### config.mk
export PLATFORM = asap7
export DESIGN_NAME = qspi_psram_ctrl
export DESIGN_NICKNAME = d
export VERILOG_FILES = /design/src/rtl/qspi_psram_ctrl.sv
export SDC_FILE = /design/constraint.sdc
export NUM_CORES = 1
export LEC_CHECK = 0
export ABC_AREA = 0
export BUFFER_PORTS_ARGS = -buffer_cell BUFx2_ASAP7_75t_R
export CORE_AREA = 1.2 1.2 14.8 15
export CORNER = TC
export CTS_BUF_LIST = BUFx8_ASAP7_75t_R
export CTS_CLUSTER_DIAMETER = 5
export CTS_CLUSTER_SIZE = 20
export DETAILED_ROUTE_END_ITERATION = 10
export DIE_AREA = 0 0 16 16.2
export PLACE_DENSITY_LB_ADDON = 0.25
export SYNTH_ARGS = -nofsm -noshare
export SYNTH_HDL_FRONTEND = slang
export SYNTH_SLANG_ARGS = --single-unit
### constraint.sdc
# times in ps, capacitances in fF
create_clock -name clk_i -period 440 [get_ports clk_i]
set_input_delay 66 -clock clk_i [delete_from_list [all_inputs] [get_ports clk_i]]
set_output_delay 66 -clock clk_i [all_outputs]
set_load 3 [all_outputs]
### src/rtl/qspi_psram_ctrl.sv
// ============================================================================
//  Module      : qspi_psram_ctrl
//  Description : QSPI PSRAM controller. Issues the quad-enable unlock (0x35)
//                after reset, then serves single 32-bit little-endian read
//                (0xEB) and write (0x38) transactions with SCK = clk_i/2.
//  Revision    : 1.0 - initial release
// ============================================================================
`timescale 1ns/1ps
`default_nettype none

module qspi_psram_ctrl #(
    parameter int unsigned CS_GAP = 2
) (
    input  logic        clk_i,
    input  logic        rst_in,
    input  logic        req_i,
    input  logic        we_i,
    input  logic [23:0] adr_i,
    input  logic [31:0] wdat_i,
    output logic [31:0] rdat_o,
    output logic        ack_o,
    output logic        ready_o,
    output logic        sck_o,
    output logic        cs_on,
    output logic [3:0]  io_o,
    output logic [3:0]  io_oe_o,
    input  logic [3:0]  io_i
);

    typedef enum logic [2:0] {
        S_INIT  = 3'd0,
        S_GAP   = 3'd1,
        S_IDLE  = 3'd2,
        S_CMD   = 3'd3,
        S_ADR   = 3'd4,
        S_DUMMY = 3'd5,
        S_DATA  = 3'd6,
        S_TAIL  = 3'd7
    } state_t;

    localparam logic [7:0]  c_CMD_UNLOCK = 8'h35;
    localparam logic [7:0]  c_CMD_READ   = 8'hEB;
    localparam logic [7:0]  c_CMD_WRITE  = 8'h38;
    // GAP is counted in clk_i cycles; the TAIL pulse already covers one SCK period.
    localparam int unsigned c_GAP_CLKS   = 2 * (CS_GAP - 1);
    localparam logic [4:0]  c_GAP_LAST   = 5'((c_GAP_CLKS == 0) ? 0 : (c_GAP_CLKS - 1));

    state_t      r_state, w_state;
    logic [4:0]  r_cnt, w_cnt;
    logic        r_init_pend, w_init_pend;
    logic        r_sck, w_sck;
    logic        r_cs_n, w_cs_n;
    logic [3:0]  r_io, w_io;
    logic [3:0]  r_oe, w_oe;
    logic        r_ack, w_ack;
    logic        r_ready, w_ready;
    logic [31:0] r_rdat, w_rdat;
    logic [31:0] r_shift, w_shift;
    logic        r_we;
    logic [23:0] r_adr;
    logic [31:0] r_wdat;

    logic        w_accept;
    logic        w_we;
    logic [23:0] w_adr;
    logic [31:0] w_wdat;
    logic [4:0]  w_pos;

    // A request is only taken in IDLE; transaction fields come straight from
    // the inputs in the accepting cycle so CMD bit 7 can be driven at once.
    assign w_accept = (r_state == S_IDLE) && req_i;
    assign w_we     = (r_state == S_IDLE) ? we_i   : r_we;
    assign w_adr    = (r_state == S_IDLE) ? adr_i  : r_adr;
    assign w_wdat   = (r_state == S_IDLE) ? wdat_i : r_wdat;
    // Nibble position of DATA period k: byte k/2, high nibble on even k.
    assign w_pos    = {r_cnt[2:1], ~r_cnt[0], 2'b00};

    // Pin values for one SCK period: {cs_n, oe[3:0], io[3:0]}.
    function automatic logic [8:0] period_drive(
        input state_t      st,
        input logic [2:0]  k,
        input logic        we,
        input logic [23:0] adr,
        input logic [31:0] wdat
    );
        logic [7:0] cmd;
        logic [3:0] nib;
        logic [4:0] pos;
        logic [8:0] d;
        d   = {1'b1, 4'h0, 4'h0};
        nib = 4'h0;
        cmd = we ? c_CMD_WRITE : c_CMD_READ;
        pos = {k[2:1], ~k[0], 2'b00};
        case (st)
            S_INIT:  d = {1'b0, 4'b0001, 3'b000, c_CMD_UNLOCK[3'd7 - k]};
            S_CMD:   d = {1'b0, 4'b0001, 3'b000, cmd[3'd7 - k]};
            S_ADR: begin
                case (k)
                    3'd0:    nib = adr[23:20];
                    3'd1:    nib = adr[19:16];
                    3'd2:    nib = adr[15:12];
                    3'd3:    nib = adr[11:8];
                    3'd4:    nib = adr[7:4];
                    default: nib = adr[3:0];
                endcase
                d = {1'b0, 4'hF, nib};
            end
            S_DUMMY: d = {1'b0, 4'h0, 4'h0};
            S_DATA:  d = we ? {1'b0, 4'hF, wdat[pos +: 4]} : {1'b0, 4'h0, 4'h0};
            default: d = {1'b1, 4'h0, 4'h0};
        endcase
        return d;
    endfunction

    // Next-state and next-output logic: each SCK period is a low cycle
    // (pins updated) followed by a high cycle (io_i sampled on entry).
    always_comb begin
        w_state     = r_state;
        w_cnt       = r_cnt;
        w_init_pend = r_init_pend;
        w_sck       = r_sck;
        w_cs_n      = r_cs_n;
        w_io        = r_io;
        w_oe        = r_oe;
        w_ack       = 1'b0;
        w_ready     = r_ready;
        w_rdat      = r_rdat;
        w_shift     = r_shift;
        case (r_state)
            S_IDLE: begin
                if (w_accept) begin
                    w_state = S_CMD;
                    w_cnt   = 5'd0;
                    w_ready = 1'b0;
                    w_sck   = 1'b0;
                    {w_cs_n, w_oe, w_io} = period_drive(S_CMD, 3'd0, w_we, w_adr, w_wdat);
                end
            end
            S_GAP: begin
                w_sck = 1'b0;
                if (r_cnt >= c_GAP_LAST) begin
                    w_state = S_IDLE;
                    w_cnt   = 5'd0;
                    w_ready = 1'b1;
                end else begin
                    w_cnt = r_cnt + 5'd1;
                end
            end
            default: begin
                if (r_init_pend) begin
                    // First cycle after reset: open the unlock command.
                    w_init_pend = 1'b0;
                    w_state     = S_INIT;
                    w_cnt       = 5'd0;
                    w_sck       = 1'b0;
                    {w_cs_n, w_oe, w_io} = period_drive(S_INIT, 3'd0, w_we, w_adr, w_wdat);
                end else if (!r_sck) begin
                    // Rising SCK: capture what the device drove in the low cycle.
                    w_sck = 1'b1;
                    if (r_state == S_DATA) begin
                        if (!r_we) begin
                            w_shift[w_pos +: 4] = io_i;
                        end
                        if (r_cnt == 5'd7) begin
                            w_ack = 1'b1;
                            if (!r_we) begin
                                w_rdat = w_shift;
                            end
                        end
                    end
                end else begin
                    // Falling SCK: advance to the next period and drive its pins.
                    w_sck = 1'b0;
                    w_cnt = r_cnt + 5'd1;
                    case (r_state)
                        S_INIT:  if (r_cnt == 5'd7) begin w_state = S_TAIL; w_cnt = 5'd0; end
                        S_CMD:   if (r_cnt == 5'd7) begin w_state = S_ADR;  w_cnt = 5'd0; end
                        S_ADR: begin
                            if (r_cnt == 5'd5) begin
                                w_state = r_we ? S_DATA : S_DUMMY;
                                w_cnt   = 5'd0;
                            end
                        end
                        S_DUMMY: if (r_cnt == 5'd5) begin w_state = S_DATA; w_cnt = 5'd0; end
                        S_DATA:  if (r_cnt == 5'd7) begin w_state = S_TAIL; w_cnt = 5'd0; end
                        S_TAIL:  begin w_state = S_GAP; w_cnt = 5'd0; end
                        default: w_cnt = r_cnt;
                    endcase
                    {w_cs_n, w_oe, w_io} = period_drive(w_state, w_cnt[2:0], r_we, r_adr, r_wdat);
                end
            end
        endcase
    end

    // FSM state register; reset restarts the unlock sequence.
    always_ff @(posedge clk_i or negedge rst_in) begin
        if (!rst_in) begin
            r_state     <= S_INIT;
            r_cnt       <= 5'd0;
            r_init_pend <= 1'b1;
        end else begin
            r_state     <= w_state;
            r_cnt       <= w_cnt;
            r_init_pend <= w_init_pend;
        end
    end

    // Registered pins, handshake and read data.
    always_ff @(posedge clk_i or negedge rst_in) begin
        if (!rst_in) begin
            r_sck   <= 1'b0;
            r_cs_n  <= 1'b1;
            r_io    <= 4'h0;
            r_oe    <= 4'h0;
            r_ack   <= 1'b0;
            r_ready <= 1'b0;
            r_rdat  <= 32'h0;
            r_shift <= 32'h0;
        end else begin
            r_sck   <= w_sck;
            r_cs_n  <= w_cs_n;
            r_io    <= w_io;
            r_oe    <= w_oe;
            r_ack   <= w_ack;
            r_ready <= w_ready;
            r_rdat  <= w_rdat;
            r_shift <= w_shift;
        end
    end

    // Latch the request fields when a transaction is accepted.
    always_ff @(posedge clk_i or negedge rst_in) begin
        if (!rst_in) begin
            r_we   <= 1'b0;
            r_adr  <= 24'h0;
            r_wdat <= 32'h0;
        end else if (w_accept) begin
            r_we   <= we_i;
            r_adr  <= adr_i;
            r_wdat <= wdat_i;
        end
    end

    assign sck_o   = r_sck;
    assign cs_on   = r_cs_n;
    assign io_o    = r_io;
    assign io_oe_o = r_oe;
    assign ack_o   = r_ack;
    assign ready_o = r_ready;
    assign rdat_o  = r_rdat;

endmodule

`default_nettype wire

Word-level counts from Yosys, hierarchy flattened
Memories as Yosys holds them, arrays and structs flattened.
Index checks and enable logic that the tools add are counted.
{"block": "op_classes", "shift": 3, "eq_ne": 19, "mul": 0, "bitwise_logic": 7, "magnitude_cmp": 2, "div_mod_pow": 0, "n_addsub": 3, "reduce_logical": 19, "muxes": 58}
{"operator": "5-bit 2-to-1 mux", "n": 9}
{"operator": "9-bit one-hot mux with 5 select lines", "n": 1}
{"operator": "3-bit 2-to-1 mux", "n": 11}
{"operator": "32-bit bitwise mux", "n": 1}
{"operator": "32-bit 2-to-1 mux", "n": 1}
{"operator": "4-bit by 7-bit variable shift with 32-bit output (first input constant)", "n": 1}
{"operator": "32-bit by 6-bit variable part select with 4-bit output", "n": 1}
{"operator": "4-bit by 7-bit variable part select with 32-bit output", "n": 1}
{"operator": "3-bit == test (second input constant)", "n": 8}
{"operator": "4-bit 2-to-1 mux", "n": 6}
{"operator": "8-bit 2-to-1 mux", "n": 3}
{"operator": "4-bit one-hot mux with 5 select lines", "n": 1}
{"operator": "4-bit one-hot mux with 2 select lines", "n": 2}
{"operator": "3-bit by 2-bit == test with 1-bit output (second input constant)", "n": 5}
{"operator": "3-bit one-hot mux with 5 select lines", "n": 1}
{"operator": "5-bit one-hot mux with 3 select lines", "n": 1}
{"operator": "1-bit 2-to-1 mux", "n": 14}
{"operator": "3-bit AND reduction", "n": 4}
{"operator": "5-bit by 3-bit == test with 1-bit output (second input constant)", "n": 2}
{"operator": "5-bit one-hot mux with 2 select lines", "n": 1}
{"operator": "3-bit logical NOT", "n": 3}
{"operator": "5-bit negation with 7-bit output", "n": 1}
{"operator": "1-bit inverter", "n": 7}
{"operator": "7-bit nonzero test", "n": 1}
{"operator": "other kinds (19)", "n": 25}
{"block": "word_totals", "ff_bits": 142, "out_inout_bits": 44, "mem_bits_rw": 0, "latchBits": 0, "input_bits": 64, "mem_bits_ro": 8, "elab_cells": 127, "memories": 1}
{"memory": "(name not given)", "words": 8, "width": 1, "read_ports": 1, "rd_clocked_by_memory_dff": 0, "write_ports": 0, "line": "95", "rtl": "S_INIT: d = {1'b0, 4'b0001, 3'b000, c_CMD_UNLOCK[3'd7 - k]};"}

Depth between registers and ports, before layout
{"block": "logic_depth", "ltp_word": 13, "depth_mapped": 11, "depth_no_buf": 8}

Worst setup path after synthesis
Ideal clock, no wire load.
{"block": "synth_path", "path_type": "register -> register", "startpoint": "register r_state[0]", "endpoint": "register r_io[2] (netlist: io_o[2])", "t_required_ps": 411.7, "n_path_buf": 2, "synth_period_minus_slack_ps": 378.1, "stages_incl_launch_ff": 11, "setup_ps": 28.3, "slack_ps": 61.9, "arrival_time_ps": 349.9, "path_cell_list": "DFFASRHQNx1 BUFx6f XNOR2x1 AND2x2 OAI21x1 BUFx3 NAND2x1 OA21x2 OA211x2 OA33x2 OAI22x1"}
{"block": "synth_between", "elab_chain_cells": 13, "word_cells_on_any_way": 46, "classes_between": "eq/ne (16); shift (1); mux (18); bitwise (2); reduce/logical (9)"}
{"item": "start: declaration", "line": "48", "rtl": "state_t r_state, w_state;"}
{"item": "start signal: assignment", "line": "202", "rtl": "r_state <= w_state;"}
{"item": "3-bit == test (tied with other cells)", "line": "175", "rtl": "case (r_state)"}
{"item": "3-bit OR reduction (no line) or 2-bit OR reduction (tied branches)"}
{"item": "5-bit one-hot mux with 3 select lines", "line": "175"}
{"item": "5-bit 2-to-1 mux", "line": "157", "rtl": "end else if (!r_sck) begin"}
{"item": "5-bit 2-to-1 mux", "line": "150", "rtl": "if (r_init_pend) begin"}
{"item": "5-bit 2-to-1 mux", "line": "129", "rtl": "case (r_state)"}
{"item": "1-bit inverter", "line": "93", "rtl": "pos = {k[2:1], ~k[0], 2'b00};"}
{"item": "32-bit by 6-bit variable part select with 4-bit output", "line": "109", "rtl": "S_DATA: d = we ? {1'b0, 4'hF, wdat[pos +: 4]} : {1'b0, 4'h0, 4'h0};"}
{"item": "8-bit 2-to-1 mux", "line": "109"}
{"item": "9-bit one-hot mux with 5 select lines", "line": "94", "rtl": "case (st)"}
{"item": "4-bit 2-to-1 mux", "line": "157"}
{"item": "4-bit 2-to-1 mux", "line": "150"}
{"item": "4-bit one-hot mux with 2 select lines", "line": "129"}
{"item": "end signal: assignment", "line": "222", "rtl": "r_io <= w_io;"}
{"item": "end: declaration", "line": "53", "rtl": "logic [3:0] r_io, w_io;"}
Several ways; a longest one is shown, not always the timed one. The select of a mux whose other input is x is not followed.
A chain may end at the register's enable or synchronous reset.

Worst setup path after layout
{"block": "layout_path", "startpoint": "register r_cnt[2]", "endpoint": "register r_io[0] (netlist: io_o[0])"}
{"block": "layout_between", "elab_chain_cells": 13, "word_cells_on_any_way": 40, "classes_between": "add/sub (2); eq/ne (10); shift (1); mux (23); bitwise (1); reduce/logical (2); memory (1)"}
{"item": "start: declaration", "line": "49", "rtl": "logic [4:0] r_cnt, w_cnt;"}
{"item": "start signal: assignment", "line": "203", "rtl": "r_cnt <= w_cnt;"}
{"item": "5-bit by 1-bit adder with 5-bit output (tied with other cells)", "line": "174", "rtl": "w_cnt = r_cnt + 5'd1;"}
{"item": "5-bit 2-to-1 mux (on tied branches)"}
{"item": "5-bit one-hot mux with 3 select lines", "line": "175"}
{"item": "5-bit 2-to-1 mux", "line": "157"}
{"item": "5-bit 2-to-1 mux", "line": "150"}
{"item": "5-bit 2-to-1 mux", "line": "129"}
{"item": "3-bit subtractor or 1-bit inverter (tied branches)", "line": "95, 96, 93"}
{"item": "memory read 8 x 1 bit (tied with other cells)"}
{"item": "1-bit 2-to-1 mux (not written as such) (tied with other cells)", "line": "95"}
{"item": "9-bit one-hot mux with 5 select lines *", "line": "94"}
{"item": "4-bit 2-to-1 mux *", "line": "157"}
{"item": "4-bit 2-to-1 mux *", "line": "150"}
{"item": "4-bit one-hot mux with 2 select lines *", "line": "129"}
Every way passes the cells marked *; elsewhere a longest branch is shown, timed or not. The select of a mux whose other input is x is not followed.

==> flow_metrics.tcl <==
set metrics [dict create \
    critical_path_buf_inv_count 1 \
    critical_path_peak_fanout 12 \
    rows 50 \
    fp.dieH_um 16.2 \
    fin_ws_ps 14.8 \
    floorplan.die_area_um2 259 \
    track_usage_pct 9.92 \
    reg2reg_slack_ps 15 \
    wl_m2_um 761 \
    critPathCaptureType "register" \
    finish.instance_area_um2 127 \
    finalNetCount 1055 \
    drt-pass1-iter-count 4 \
    violated_checks "max-slew violations" \
    detailed_route_wl_um 2130 \
    cts_sinks 136 \
    hpwlAfterDp_um 1560 \
    clock.fmax_mhz 2350 \
    timing.clock.skew_ps 5.92 \
    synth-warning-count 1 \
    worstSkewPairLatency_ps 64 \
    tightestPinTransition_ps 327 \
    worstSetupPathType "register to register" \
    maxUsedRoutingLayer "M5" \
    synthesis_to_finish_area_growth_pct 16.6 \
    seq_area_frac_synth_pct 47.2 \
    chipWidth_um 16 \
    clock_slew_at_reported_path_ffs_ps 18 \
    placed_cell_area_um2 123 \
    floorplan.initialDensity_pct 59.7 \
    cts_buffer_count 17 \
    total_power_w 0.00172 \
    average_wire_per_cell_in_the_routed_design_um 1.94 \
    route.vias.total 7742 \
    critical_path.most_common_cell "OR4x1_ASAP7_75t_R" \
    synthArstFlopShare_pct 100 \
    viasPerCell 7.03 \
    setup_viol 0 \
    netlist-cell-type-count 38 \
    maxSlewHeadroom_pct -2.07 \
    cts.repair.resized 0 \
    numPortBuffers 107 \
    cp_cell_sequence "INVx1, OA211x2, AND4x2, NAND2x1, OR4x1, AND4x1, OR4x1, AO222x2" \
    design.core.area_um2 183 \
    finalWeightedCongestion 0.580 \
    drtAntennaViolNets 0 \
    num-fill-cells 1008 \
    total_leakage_power_nw 93.7 \
    data_required_critical_path_ps 496 \
    clk_root_buffer_cell "BUFx8_ASAP7_75t_R" \
    worst-endpoint-arrival_ps 481 \
    timing.critical_path.depth 8 \
    tritoncts "built" \
    drv_slew 19 \
    synth_area_um2 109 \
    maximum_number_of_pins_on_one_net_before_global_route_repair 117 \
    cpPeakStageDelay_ps 97 \
    r2r.worst_path.cells 8 \
    vdd_drop_max_uv 3780 \
    place_inst 1072 \
    final_period_minus_worst_setup_slack_ps 425 \
    grt.overflow.total 0 \
    post_layout_nonfiller_instances 1102 \
    cts-hold-fix-buffers 0 \
    timing.max_cap.violations 0 \
    cts_buffer_depth 2 \
    synth_seq_cells 136 \
    drive_above_1_share_pct 27.9 \
    drt_first_iter_violations 259 \
    drc 0 \
    layout_worst_path_cycle_share_pct 96.6 \
    global_route_wire_length_before_repair_um 3410 \
    worst_path_max_delay_cell "DFFASRHQNx1_ASAP7_75t_R" \
    avg_synthesized_cell_area_um2 0.142 \
    hold_class "input port to asynchronous set/reset pin" \
    pin_count 108 \
    grt_pass1_vias 6951 \
    finalHoldViolations 0 \
    post-cts-setup-buffer-count 0 \
    n_antenna_cell 0 \
    route.m4.wl_um 189 \
    cpLargestDelayFamily "simple AND/OR/NAND/NOR gates" \
    rsz0062_at_grt "no" \
    synth_flop_cell "DFFASRHQNx1_ASAP7_75t_R" \
    synth_cells 768 \
    clock_tree.htree_level_count 4 \
    status "complete, but fails checks" \
    startpoint_type "register" \
    final.setup.tns_ps 0 \
    m3RoutedLength_um 1100 \
    detailedPlace.worstSlack_ps 22.7 \
    pwr_per_cell_area_nw_per_um2 13500 \
]
==> cell type report <==
| class | instances | area [um2] | area share, % |
|---|---|---|---|
| sequential | 136 | 51.6 | 40.4 |
| multi-input combinational | 504 | 50.1 | 39.3 |
| timing repair buffer | 128 | 9.96 | 7.81 |
| tie | 136 | 5.95 | 4.67 |
| inverter | 68 | 3.02 | 2.37 |
| clock buffer | 17 | 2.97 | 2.33 |
| tap | 100 | 2.92 | 2.29 |
| clock inverter | 13 | 1.04 | 0.812 |
==> worst register-to-register path, stage by stage (launching register included) <==
cell	delay [ps]
DFFASRHQNx1_ASAP7_75t_R	97
INVx1_ASAP7_75t_R	51
OA211x2_ASAP7_75t_R	39
AND4x2_ASAP7_75t_R	45
NAND2x1_ASAP7_75t_R	37
OR4x1_ASAP7_75t_R	48
AND4x1_ASAP7_75t_R	20
OR4x1_ASAP7_75t_R	38
AO222x2_ASAP7_75t_R	43
==> final timing paths <==
kind                                        start                     end
setup / recovery             r_cnt[2]$_DFFE_PN0P_     io_o[0]$_DFFE_PN0P_
hold / removal                             rst_in   r_adr[11]$_DFFE_PN0P_
setup reg to reg             r_cnt[2]$_DFFE_PN0P_     io_o[0]$_DFFE_PN0P_
hold reg to reg            rdat_o[14]$_DFFE_PN0P_  rdat_o[14]$_DFFE_PN0P_
max in group asynchronous                  rst_in  r_shift[5]$_DFFE_PN0P_
min in group clk_i                       adr_i[9]    r_adr[9]$_DFFE_PN0P_
==> synthesized netlist by cell type, types with 3 or more instances <==
library cell / n / area [um2]
AND2x2_ASAP7_75t_R: 38 / 3.32
AND3x1_ASAP7_75t_R: 18 / 1.57
AND4x1_ASAP7_75t_R: 16 / 1.63
AND5x1_ASAP7_75t_R: 8 / 0.933
AO21x1_ASAP7_75t_R: 99 / 8.66
AO221x1_ASAP7_75t_R: 5 / 0.729
AO32x1_ASAP7_75t_R: 4 / 0.467
AOI21x1_ASAP7_75t_R: 40 / 4.67
AOI22x1_ASAP7_75t_R: 3 / 0.437
BUFx2_ASAP7_75t_R: 49 / 3.57
BUFx3_ASAP7_75t_R: 6 / 0.525
BUFx6f_ASAP7_75t_R: 3 / 0.437
DFFASRHQNx1_ASAP7_75t_R: 136 / 51.6
INVx1_ASAP7_75t_R: 65 / 2.84
INVx2_ASAP7_75t_R: 3 / 0.175
NAND2x1_ASAP7_75t_R: 47 / 4.11
NOR2x1_ASAP7_75t_R: 93 / 8.14
OA211x2_ASAP7_75t_R: 42 / 4.90
OA21x2_ASAP7_75t_R: 24 / 2.45
OA31x2_ASAP7_75t_R: 4 / 0.875
OA33x2_ASAP7_75t_R: 3 / 0.437
OAI21x1_ASAP7_75t_R: 9 / 1.05
OR2x2_ASAP7_75t_R: 3 / 0.262
OR3x1_ASAP7_75t_R: 29 / 2.54
OR4x1_ASAP7_75t_R: 4 / 0.408
==> metal layers <==
layer / vias to the layer above / global-route usage [%]
M1: 2938 / -
M2: 4274 / 21.9
M3: 454 / 20.6
M4: 76 / 2.86
M5: 0 / 3.23
M6: 0 / 0
M7: - / 0
==> metrics by stage <==
step	hold slack (ps)	utilization (%)
detailed placement	57.7	67.5
global route	17.9	69.7
finish	7.76	69.7
global placement	57.4	67.5
floorplan	39.3	-
CTS	19.6	69.7
==> report_power, final <==
group	switching, W	internal [W]
combinational	0.000448	0.000422
sequential	0.0000978	0.000465
clock	0.000145	0.000143
total	0.000691	0.00103
==> flip-flops by register name (all words and copies together), names as in the netlist <==
signal,count
r_state,3
rdat_o,32
r_init_pend,1
sck_o,1
ready_o,1
r_wdat,32
ack_o,1
r_shift,28
cs_on,1
io_oe_o,2
r_cnt,5
io_o,4
r_adr,24
r_we,1
==> kinds of logic (layout without fill, tap and decap cells) <==
kind of cell	after synthesis	after routing	synth area share (%)
AND/OR/NAND/NOR	259	259	21.3
AO/OA/AOI/OAI	241	241	23.9
flip-flops	136	136	47.2
buffers and inverters	127	226	7.02
XOR/XNOR	4	4	0.600
other	1	136	0.0400
==> layout by cell type (no fill, tap or decap), types with 2 or more instances in the layout <==
master / synthesis / routed
AND2x2_ASAP7_75t_R: 38 / 38
AND3x1_ASAP7_75t_R: 18 / 18
AND4x1_ASAP7_75t_R: 16 / 16
AND5x1_ASAP7_75t_R: 8 / 8
AO21x1_ASAP7_75t_R: 99 / 99
AO221x1_ASAP7_75t_R: 5 / 5
AO31x2_ASAP7_75t_R: 2 / 2
AO32x1_ASAP7_75t_R: 4 / 4
AOI211x1_ASAP7_75t_R: 2 / 2
AOI21x1_ASAP7_75t_R: 40 / 40
AOI22x1_ASAP7_75t_R: 3 / 3
BUFx2_ASAP7_75t_R: 49 / 106
BUFx3_ASAP7_75t_R: 6 / 17
BUFx6f_ASAP7_75t_R: 3 / 3
BUFx8_ASAP7_75t_R: 0 / 17
DFFASRHQNx1_ASAP7_75t_R: 136 / 136
INVx1_ASAP7_75t_R: 65 / 67
INVx2_ASAP7_75t_R: 3 / 6
INVx4_ASAP7_75t_R: 0 / 2
INVx5_ASAP7_75t_R: 0 / 4
NAND2x1_ASAP7_75t_R: 47 / 47
NOR2x1_ASAP7_75t_R: 93 / 93
OA211x2_ASAP7_75t_R: 42 / 42
OA21x2_ASAP7_75t_R: 24 / 24
OA31x2_ASAP7_75t_R: 4 / 4
OA33x2_ASAP7_75t_R: 3 / 3
OAI21x1_ASAP7_75t_R: 9 / 9
OAI22x1_ASAP7_75t_R: 2 / 2
OR2x2_ASAP7_75t_R: 3 / 3
OR3x1_ASAP7_75t_R: 29 / 29
OR4x1_ASAP7_75t_R: 4 / 4
TIEHIx1_ASAP7_75t_R: 1 / 136
XNOR2x2_ASAP7_75t_R: 2 / 2
(Power assumes the default switching activity.)
